==> src/rtl/multi_tick_divider.sv <==
// Multi-channel tick generator: divides clk_12MHz into per-channel one-cycle strobes.
// Optional TICKGEN_SQUARE_EN adds a per-channel 50 % square-wave output (sq).
module multi_tick_divider #(
  parameter int CHANNELS = 2,
  parameter int CNT_W    = 27,
  parameter logic [CHANNELS*CNT_W-1:0] DEF_DIV = {27'd2400, 27'd12000}
) (
  input  logic                clk_12MHz,
  input  logic                rst_n,
  input  logic [CHANNELS-1:0] en,
  input  logic                sync,
  input  logic                wr_en,
  input  logic [2:0]          wr_chan,
  input  logic [CNT_W-1:0]    wr_div,
  output logic [CHANNELS-1:0] tick,
`ifdef TICKGEN_SQUARE_EN
  output logic [CHANNELS-1:0] sq,
`endif
  output logic                wr_err
);

  localparam logic [3:0] CH_LIM = 4'(CHANNELS);

  logic [CHANNELS-1:0][CNT_W-1:0] cnt, cnt_nx;
  logic [CHANNELS-1:0][CNT_W-1:0] div, div_nx;
  logic [CHANNELS-1:0][CNT_W-1:0] nxt, nxt_nx;
  logic [CHANNELS-1:0]            pend, pend_nx;
  logic [CHANNELS-1:0]            tick_nx;
  logic                           wr_ok;
  logic                           wr_rej;

  assign wr_ok  = wr_en && ({1'b0, wr_chan} < CH_LIM) && (wr_div != '0);
  assign wr_rej = wr_en && !wr_ok;

  always_comb begin
    logic hit;
    logic wrap;
    cnt_nx  = cnt;
    div_nx  = div;
    nxt_nx  = nxt;
    pend_nx = pend;
    tick_nx = '0;
    hit     = 1'b0;
    wrap    = 1'b0;
    for (int i = 0; i < CHANNELS; i++) begin
      hit  = wr_ok && (wr_chan == 3'(i));
      wrap = (cnt[i] == div[i] - CNT_W'(1));
      if (sync || !en[i]) begin
        // Idle or realigning: no period in flight, so divisors land immediately.
        cnt_nx[i]  = '0;
        pend_nx[i] = 1'b0;
        if (pend[i]) div_nx[i] = nxt[i];
        if (hit) begin
          div_nx[i] = wr_div;
          nxt_nx[i] = wr_div;
        end
      end else if (wrap) begin
        cnt_nx[i]  = '0;
        tick_nx[i] = 1'b1;
        if (pend[i]) div_nx[i] = nxt[i];
        pend_nx[i] = hit;
        if (hit) nxt_nx[i] = wr_div;
      end else begin
        cnt_nx[i] = cnt[i] + CNT_W'(1);
        if (hit) begin
          nxt_nx[i]  = wr_div;
          pend_nx[i] = 1'b1;
        end
      end
    end
  end

  always_ff @(posedge clk_12MHz or negedge rst_n) begin
    if (!rst_n) begin
      cnt    <= '0;
      pend   <= '0;
      tick   <= '0;
      wr_err <= 1'b0;
      for (int i = 0; i < CHANNELS; i++) begin
        div[i] <= DEF_DIV[i*CNT_W +: CNT_W];
        nxt[i] <= DEF_DIV[i*CNT_W +: CNT_W];
      end
    end else begin
      cnt    <= cnt_nx;
      div    <= div_nx;
      nxt    <= nxt_nx;
      pend   <= pend_nx;
      tick   <= tick_nx;
      wr_err <= wr_rej;
    end
  end

`ifdef TICKGEN_SQUARE_EN
  always_ff @(posedge clk_12MHz or negedge rst_n) begin
    if (!rst_n) begin
      sq <= '0;
    end else begin
      for (int i = 0; i < CHANNELS; i++)
        sq[i] <= (sync || !en[i]) ? 1'b0 : (sq[i] ^ tick[i]);
    end
  end
`endif

endmodule

==> config.mk <==
export PLATFORM = ihp-sg13g2
export DESIGN_NAME = multi_tick_divider
export DESIGN_NICKNAME = d
export VERILOG_FILES = /design/src/rtl/multi_tick_divider.sv
export SDC_FILE = /design/constraint.sdc
export NUM_CORES = 1
export LEC_CHECK = 0
export ABC_AREA = 0
export BUFFER_PORTS_ARGS = -buffer_cell sg13g2_buf_2
export CORE_ASPECT_RATIO = 1.1
export CORE_MARGIN = 24
export CORE_UTILIZATION = 40
export CTS_CLUSTER_DIAMETER = 100
export DETAILED_ROUTE_END_ITERATION = 6
export PLACE_DENSITY_LB_ADDON = 0.12
export SLEW_MARGIN = 20
export SYNTH_ARGS = -nofsm -noshare
export SYNTH_HDL_FRONTEND = slang
export SYNTH_SLANG_ARGS = --single-unit
==> constraint.sdc <==
create_clock -name clk_12MHz -period 3.6 [get_ports clk_12MHz]
set_input_delay 0 -clock clk_12MHz [delete_from_list [all_inputs] [get_ports clk_12MHz]]
set_output_delay 0 -clock clk_12MHz [all_outputs]
set_load 0.02 [all_outputs]
# Yosys cells after proc, flatten, opt, wreduce, memory -nomap -nowiden

Cells that the tools add are included.
W data, S select, Z words.

Register bits: 167
Bits in latches: 0
Bits in writable memories: 0
Bits in read-only memories: 0
Bits of input ports: 36
Output and inout port bits: 3
Word-level logic and storage cells: 56
Memories kept: 0

$add $sub $neg: 4
Multipliers: 0
Div/mod/pow operators: 0
Magnitude comparators: 1
Eq/ne operators: 3
Shifts and indexed selects: 0
Muxes and demuxes: 22
Bitwise operators: 0
Reductions and logical operators: 16

Operators with widths:

| operator                | number |
|---|---|
| $mux W27                | 12 |
| $add A27 B1 Y27 const B | 2 |
| $eq A27 B27 Y1          | 2 |
| $sub A27 B1 Y27 const B | 2 |
| $reduce_bool A27 Y1     | 1 |
| $mux W1                 | 10 |
| $reduce_bool A3 Y1      | 2 |
| $logic_and A1 B1 Y1     | 5 |
| $reduce_bool A2 Y1      | 2 |
| $eq A3 B1 Y1 const B    | 1 |
| $logic_not A1 Y1        | 3 |
| $logic_not A3 Y1        | 1 |
| $lt A3 B2 Y1 const B    | 1 |
| $logic_or A1 B1 Y1      | 2 |

# Longest topological paths before layout

Gate-level depths: netlist (run 1).

Depth after elaboration: 7
Depth in mapped cells: 13
Depth with buffers taken out: 8

# Least setup slack after synthesis (run 1)

OpenSTA, ideal clock, no wires.

Path kind: register -> register
From: reg div[2] in the netlist's numbering
To: reg div[20] in the netlist's numbering
Setup time: 0.127 ns
Arrival time: 1.762 ns
Slack: 1.711 ns
Cell stages (with the launch flop): 13
Path buffers: 4
Period minus slack after synthesis: 1.889 ns
Path through: dfrbpq_1 buf_16 nor4_2 and4_1 buf_8 and4_1 mux2_2 nor3_2 nand4_1 o21ai_1 buf_8 buf_16 a22oi_1

Longest elaborated chain between the ends: 3

RTL lines:

| item                                | line | RTL |
|---|---|---|
| start: declaration                  | 25   | `logic [CHANNELS-1:0][CNT_W-1:0] div, div_nx;` |
| start signal: indexed assignment    | 80   | `div[i] <= DEF_DIV[i*CNT_W +: CNT_W];` |
| start signal: assignment            | 85   | `div <= div_nx;` |
| $sub A27 B1 Y27                     | 47   | `wrap = (cnt[i] == div[i] - CNT_W'(1));` |
| $eq A27 B27 Y1                      | 47   |  |
| $reduce_bool A2 Y1 (no source line) | n/a  |  |

Every way passes these cells.
A chain may end at the register's enable or synchronous reset.

# Final worst setup path (run 1)

From: reg div[2] in the netlist's numbering
To: reg div[6] in the netlist's numbering

Same word-level chain as after synthesis.

==> metrics, run 1 <==
#FFs+latches synth 167; status finished, violations left; setup_tns 0 ns; Worst Max-Slew Pin Slew 0.6085 ns; Cell Pwr Density 279.0 nW/µm²; Total Routed Length 35.37 mm; CP required 3.84 ns; initial detailed-routing violation count 370; critical path type flip-flop to flip-flop; Final min period 2.697 ns; GRT Total Usage 6.706%; P_sw 1.180 mW; Clk Tree Root Cell buf_8; core area 45920 µm²; slew margin rel. 75.73%; vias per cell 6.428; max-slew violations 0; Area Growth Syn to Fin 10.63%; GRT overflow 0; switching share of total power 20.48%; IO Count 39; port bufs 38; post-DP HPWL 27.09 mm; average size of a mapped cell 16.17 µm²; share of cells above drive strength 1 7.632%; Well Taps 0; Seq pwr share 53.2%; Pwr Total 5.760 mW; antenna violations before repair 0; static leakage 1700 nW; vias in the first global route 8373; largest net degree at the start of global routing 17; Combinational Power Share 13.0%; Reg2Reg Depth 12; period utilization 74.92%; Worst EP arrival 2.94 ns; die area 69720 µm²; Die W 254.0 µm; # H-tree levels 5; FF-to-FF Start div[2]; reg2reg end div[6]; remaining antenna violation count 0; Clock Power Share 33.8%; Setup Skew 0.004739 ns; Initial Util 40.64%; fin area 20650 µm²; synth warn 1; Routed wire per std cell 27.83 µm; crit path max fanout 8; Clock Latency Late Sink 0.37 ns; Mapped Cells 1154; CTS tree done; RSZ-0062 raised after global routing no; nets@finish 1302; Crit. End Element flip-flop; # placed instances 1183; number of max-fanout violations in the final report 1; final core occ 44.96%; HP Class input pin to async pin; first-pass GRT wire length 55.72 mm; ANT cells 0; worst reg-to-reg setup slack 0.90 ns; DIE HEIGHT 274.5 µm; final std cells w/o fill 1271; DR vias 8170; Critical Path Source Type flip-flop; clock slew seen by the registers of the worst setup and hold paths 0.03 ns; clk sinks 167; Placer Congestion 0.4590; clk buf depth 3; synthesized area 18660 µm²; setup bufs post-CTS 0; synthesized net count 1190; Pint 4.579 mW; MaxCap Viol Count 0; PostCTS Resize Cnt 0; DRC 0; Final Hold Fails 0; Unique masters post-synth 35; row count 59; Worst IR Drop VDD 0.004705 V; Final Setup Violations 0; Num CTS Buffers 49; fmax 370.8 MHz; placed cell areas 18580 µm²; sequential area share after synthesis 43.84%; drt pass-1 iters 4; failing checks fanout limit
## placed cells by master (no fill, tap or decap), drive strengths merged
cell type	instances
or2	7
and2	17
xnor2	40
nand2b	35
nand2	81
nor2	104
nor4	28
dlygate4sd3	32
and3	7
o21ai	92
nand3	27
nand3b	8
a21o	3
and4	15
nor3	20
dfrbpq	167
or4	5
a22oi	60
nand4	25
xor2	55
a21oi	50
inv	55
buf	183
mux2	91
or3	8
nor2b	47
a221oi	9
## power by group through the flow
stage / registers [mW] / logic [mW] / clock network [mW]
after global routing: 3.09 / 0.832 / 2.07
after global placement: 3.08 / 0.716 / 0
after detailed placement: 3.08 / 0.724 / 0
final: 3.06 / 0.747 / 1.95
after floorplan: 2.99 / 0.629 / 0
after CTS: 3.07 / 0.747 / 1.98
## area by class of cell
cell class / instances / area, µm²
clock inverters: 7 / 38.10
flip-flops and latches: 167 / 8181
multi-input cells: 834 / 9097
repair buffers: 166 / 1564
clock buffers: 49 / 1504
inverters: 48 / 261.3
fillers: 2732 / 25280
## metrics by stage
step / setup WS, ns / hold WS [ns]
final: 0.9028 / 0.01207
after detailed placement: 0.9257 / 0.1682
after global routing: 0.7012 / 0.01444
after CTS: 0.9091 / 0.002376
after floorplan: 1.711 / 0.07218
after global placement: 1.019 / 0.1591
## worst max-delay path by stage
stage,start,endpoint,slack (ns)
floorplan,div[2],div[20],1.71
global placement,div[2],div[24],1.02
detailed placement,div[2],div[9],0.93
CTS,div[2],div[9],0.91
global route,div[2],div[22],0.70
finish,div[2],div[6],0.90
## what timing repair did
action	CTS	global route
setup endpoints to repair	0	0
hold endpoints to repair	111	0
hold buffers	32	0
## per-layer routing
metal	global-route usage [%]	vias up	wire length, µm
Metal4	0	0	611
Metal5	0	-	0
Metal3	10.47	109	15040
Metal2	17.02	3724	19720
Metal1	-	4337	-
## Yosys cell counts
library cell	number	area share [%]
nor4_2	4	0.47
a22oi_1	60	3.5
xor2_1	55	4.3
buf_4	6	0.47
nor2_1	103	4.0
mux2_1	89	8.7
and3_1	7	0.48
nor2b_1	47	2.3
nor3_1	18	0.88
nand2_1	81	3.2
buf_16	5	1.2
nand4_1	25	1.5
o21ai_1	92	4.5
inv_1	48	1.4
buf_1	72	2.8
or2_1	7	0.34
buf_8	6	0.76
nand3b_1	8	0.54
or4_1	4	0.31
a21oi_1	50	2.4
a21o_1	3	0.20
and2_1	17	0.83
nor2_2	1	0.058
mux2_2	2	0.21
or4_2	1	0.088
nand2b_1	35	1.7
nand3_1	27	1.3
xnor2_1	40	3.1
or3_1	8	0.54
a221oi_1	9	0.70
nor3_2	2	0.18
nor4_1	24	1.4
and4_1	15	1.2
dfrbpq_1	167	44
buf_2	16	0.78
## sequential cells by signal, summed over array words and instances, names as in the netlist
| name | count |
|---|---|
| wr_err | 1 |
| nxt | 54 |
| cnt | 54 |
| pend | 2 |
| tick | 2 |
| div | 54 |
## logic make-up (layout without fill, tap and decap cells)
logic type | after synthesis | after routing | share of synthesized area (%)
buffers and inverters | 153 | 270 | 7.419
AO/OA/AOI/OAI | 214 | 214 | 11.30
XOR/XNOR | 95 | 95 | 7.390
AND/OR/NAND/NOR | 434 | 434 | 21.19
flip-flops | 167 | 167 | 43.84
multiplexers | 91 | 91 | 8.867
## critical path, stage by stage, from the launching register on
cell and delay [ns]:
dfrbpq_1 0.22, nor4_2 0.28, and4_1 0.28, buf_1 0.17
and4_1 0.20, mux2_2 0.20, nor3_2 0.08, nand4_1 0.20
o21ai_1 0.33, buf_1 0.19, buf_1 0.15, buf_1 0.19
a22oi_1 0.08
Power figures use the tool's default switching activity.
==> run 2: changes to the inputs <==
==> constraint.sdc (replaced) <==
create_clock -name clk_12MHz -period 2.85 [get_ports clk_12MHz]
set_input_delay 0 -clock clk_12MHz [delete_from_list [all_inputs] [get_ports clk_12MHz]]
set_output_delay 0 -clock clk_12MHz [all_outputs]
set_load 0.02 [all_outputs]
==> run 2 against run 1 <==
Compared with the run above: the flow still finishes with violations (fanout limit); critical path depth shrank 1; global-route usage grew 0.25 points; clock power is 26% higher; hold slack improved by 0.033 ns; clock-buffer cell count unchanged; combinational power up 27%; sequential share of layout area shrank 0.21 points; via count rose by 1.9%.
==> metrics, run 2 (synthesis gave the netlist of run 1 again) <==
initial detailed-routing violation count 356 (-3.8%); critical path type flip-flop to flip-flop; Clock Latency Late Sink 0.37 ns (about the same); reg2reg end div[10]; Area Growth Syn to Fin 11.21%; P_sw 1.490 mW (+26%); Pint 5.787 mW (+26%); IO Count 39 (unchanged); CP Launch Point div[2]; nets@finish 1312 (+0.77%); Worst EP arrival 2.75 ns (-0.19 ns); final core occ 45.19% (+0.24 points); Final min period 2.513 ns (-0.1847 ns); row count 59 (unchanged); endpoint of the worst setup timing path div[10]; Regs by FF count cnt x54, div x54, nxt x54; wl on Metal2 20.51 mm (+4.0%); Num CTS Buffers 49 (unchanged); crit path max fanout 8 (unchanged); vias per cell 6.496 (+1.1%); worst hold stages 3; number of max-fanout violations in the final report 1 (unchanged); WL Metal4 841 µm (+38%); leading cell type in the layout, fill and taps excluded dfrbpq_1; Setup WS post-layout 0.3375 ns (-0.5653 ns); GRT Total Usage 6.953% (+0.25 points); first-pass GRT wire length 57.34 mm (+2.9%); Die W 254.0 µm (unchanged); Worst Path Buf+Inv 3 (-1); placed cell areas 18670 µm² (+0.50%); # H-tree levels 5 (unchanged); worst hold margin 0.04513 ns (+0.03306 ns); drt pass-1 iters 5 (+1); CP Depth 11 (-1); port bufs 38 (unchanged); crit path cell chain nor4_2 -> and4_1 -> buf_1 -> and2_1 -> mux2_1 -> nor3_2 -> nand4_1 -> o21ai_1 -> buf_2 -> buf_2 -> a22oi_1; ANT cells 0 (unchanged); Clock Power Share 33.8% (about the same); fmax 398.0 MHz (+7.3%); Crit. End Element flip-flop; fin area 20750 µm² (+0.53%); clock slew seen by the registers of the worst setup and hold paths 0.03 ns (about the same); RSZ-0062 raised after global routing no; CTS tree done; Pwr Total 7.279 mW (+26%); FF-to-FF Start div[2]; Final Setup Violations 0 (unchanged); post-DP HPWL 28.03 mm (+3.5%); Final Hold Fails 0 (unchanged); remaining antenna violation count 0 (unchanged); share of cells above drive strength 1 8.275% (+0.64 points); setup bufs post-CTS 0 (unchanged); core area 45920 µm² (unchanged); period utilization 88.16% (+13 points); antenna violations before repair 0 (unchanged); clk sinks 167 (unchanged); # placed instances 1192 (+0.76%); Reg2Reg Depth 11 (-1); Placer Congestion 0.4583 (-0.15%); Combinational Power Share 13.1% (about the same); DIE HEIGHT 274.5 µm (unchanged); Clk Tree Root Cell buf_8; Well Taps 0 (unchanged); Cell Pwr Density 350.7 nW/µm² (+26%); die area 69720 µm² (unchanged); cell family with most CP delay simple AND/OR/NAND/NOR gates; Total Routed Length 36.51 mm (+3.2%); critical path's slowest cell o21ai_1; crit-path most repeated cell buf_2; Critical Path Source Type flip-flop; CP required 3.09 ns (-0.75 ns); setup_tns 0 ns (unchanged); GRT overflow 0 (unchanged); max-slew violations 0 (unchanged); Setup Skew 0.007553 ns (+0.002815 ns); Routed Metal3 length 15.15 mm (+0.76%); DP Worst Slack 0.3832 ns (-0.5424 ns); DRC 0 (unchanged); Slowest Stage Delay on Critical Path 0.34 ns (about the same); switching share of total power 20.47% (about the same); Worst IR Drop VDD 0.007108 V (+51%); most frequent cells in the layout dfrbpq_1, nor2_1, buf_1, o21ai_1, mux2_1; MaxCap Viol Count 0 (unchanged); Initial Util 40.64% (unchanged); HP Class input pin to flip-flop; static leakage 1687 nW (-0.75%); worst reg-to-reg setup slack 0.34 ns (-0.57 ns); Routed wire per std cell 28.50 µm (+2.4%); status finished, violations left; clk buf depth 3 (unchanged); slew margin rel. 82.10% (+6.4 points); Seq pwr share 53.2% (about the same); final std cells w/o fill 1281 (+0.79%); vias in the first global route 8607 (+2.8%); Worst Max-Slew Pin Slew 0.4488 ns (-0.1597 ns); DR vias 8322 (+1.9%); largest net degree at the start of global routing 17 (unchanged); failing checks fanout limit
[run 2: changes by cell type in the layout (fill, tap and decap cells not counted), sizes merged]
| cell | change |
|---|---|
| buf | +9 |
| dlygate4sd3 | +1 |
[run 2: power by group through the flow]
stage / Sequential [mW] / Combinational, mW / Clock (mW)
finish: 3.87 / 0.952 / 2.46
global route: 3.91 / 1.06 / 2.60
CTS: 3.87 / 0.953 / 2.49
detailed placement: 3.89 / 0.920 / 0
global placement: 3.90 / 0.908 / 0
floorplan: 3.78 / 0.795 / 0
[run 2: worst min-delay path, cell delays in order]
cell	delay, ns
buf_2	0.08
nor2_1	0.14
mux2_1	0.13
[run 2: cell type report]
class / count / area (µm²)
fillers: 2743 / 25170
clock inverters: 7 / 38.10
clock buffers: 49 / 1504
flip-flops and latches: 167 / 8181
repair buffers: 176 / 1673
multi-input cells: 834 / 9097
inverters: 48 / 261.3
[run 2: worst min-delay path by stage]
stage	start	to	slack [ns]
floorplan	wr_div[5]	nxt[32]	0.07
detailed placement	wr_div[9]	nxt[9]	0.19
finish	wr_chan[0]	nxt[23]	0.05
CTS	wr_chan[0]	nxt[23]	0.03
global route	wr_chan[0]	nxt[23]	0.04
global placement	wr_div[9]	nxt[9]	0.18
[run 2: repair_timing]
item,CTS,global route
hold endpoints to repair,115,0
hold buffers,33,0
resized for setup,0,0
[run 2: routing by layer]
| metal | up-vias | share of wire, % | global-route usage (%) |
|---|---|---|---|
| Metal1 | 4369 | - | - |
| Metal2 | 3823 | 56 | 18.03 |
| Metal3 | 128 | 42 | 10.41 |
| Metal4 | 2 | 2.3 | 0.1848 |
| Metal5 | - | 0.0082 | 0 |
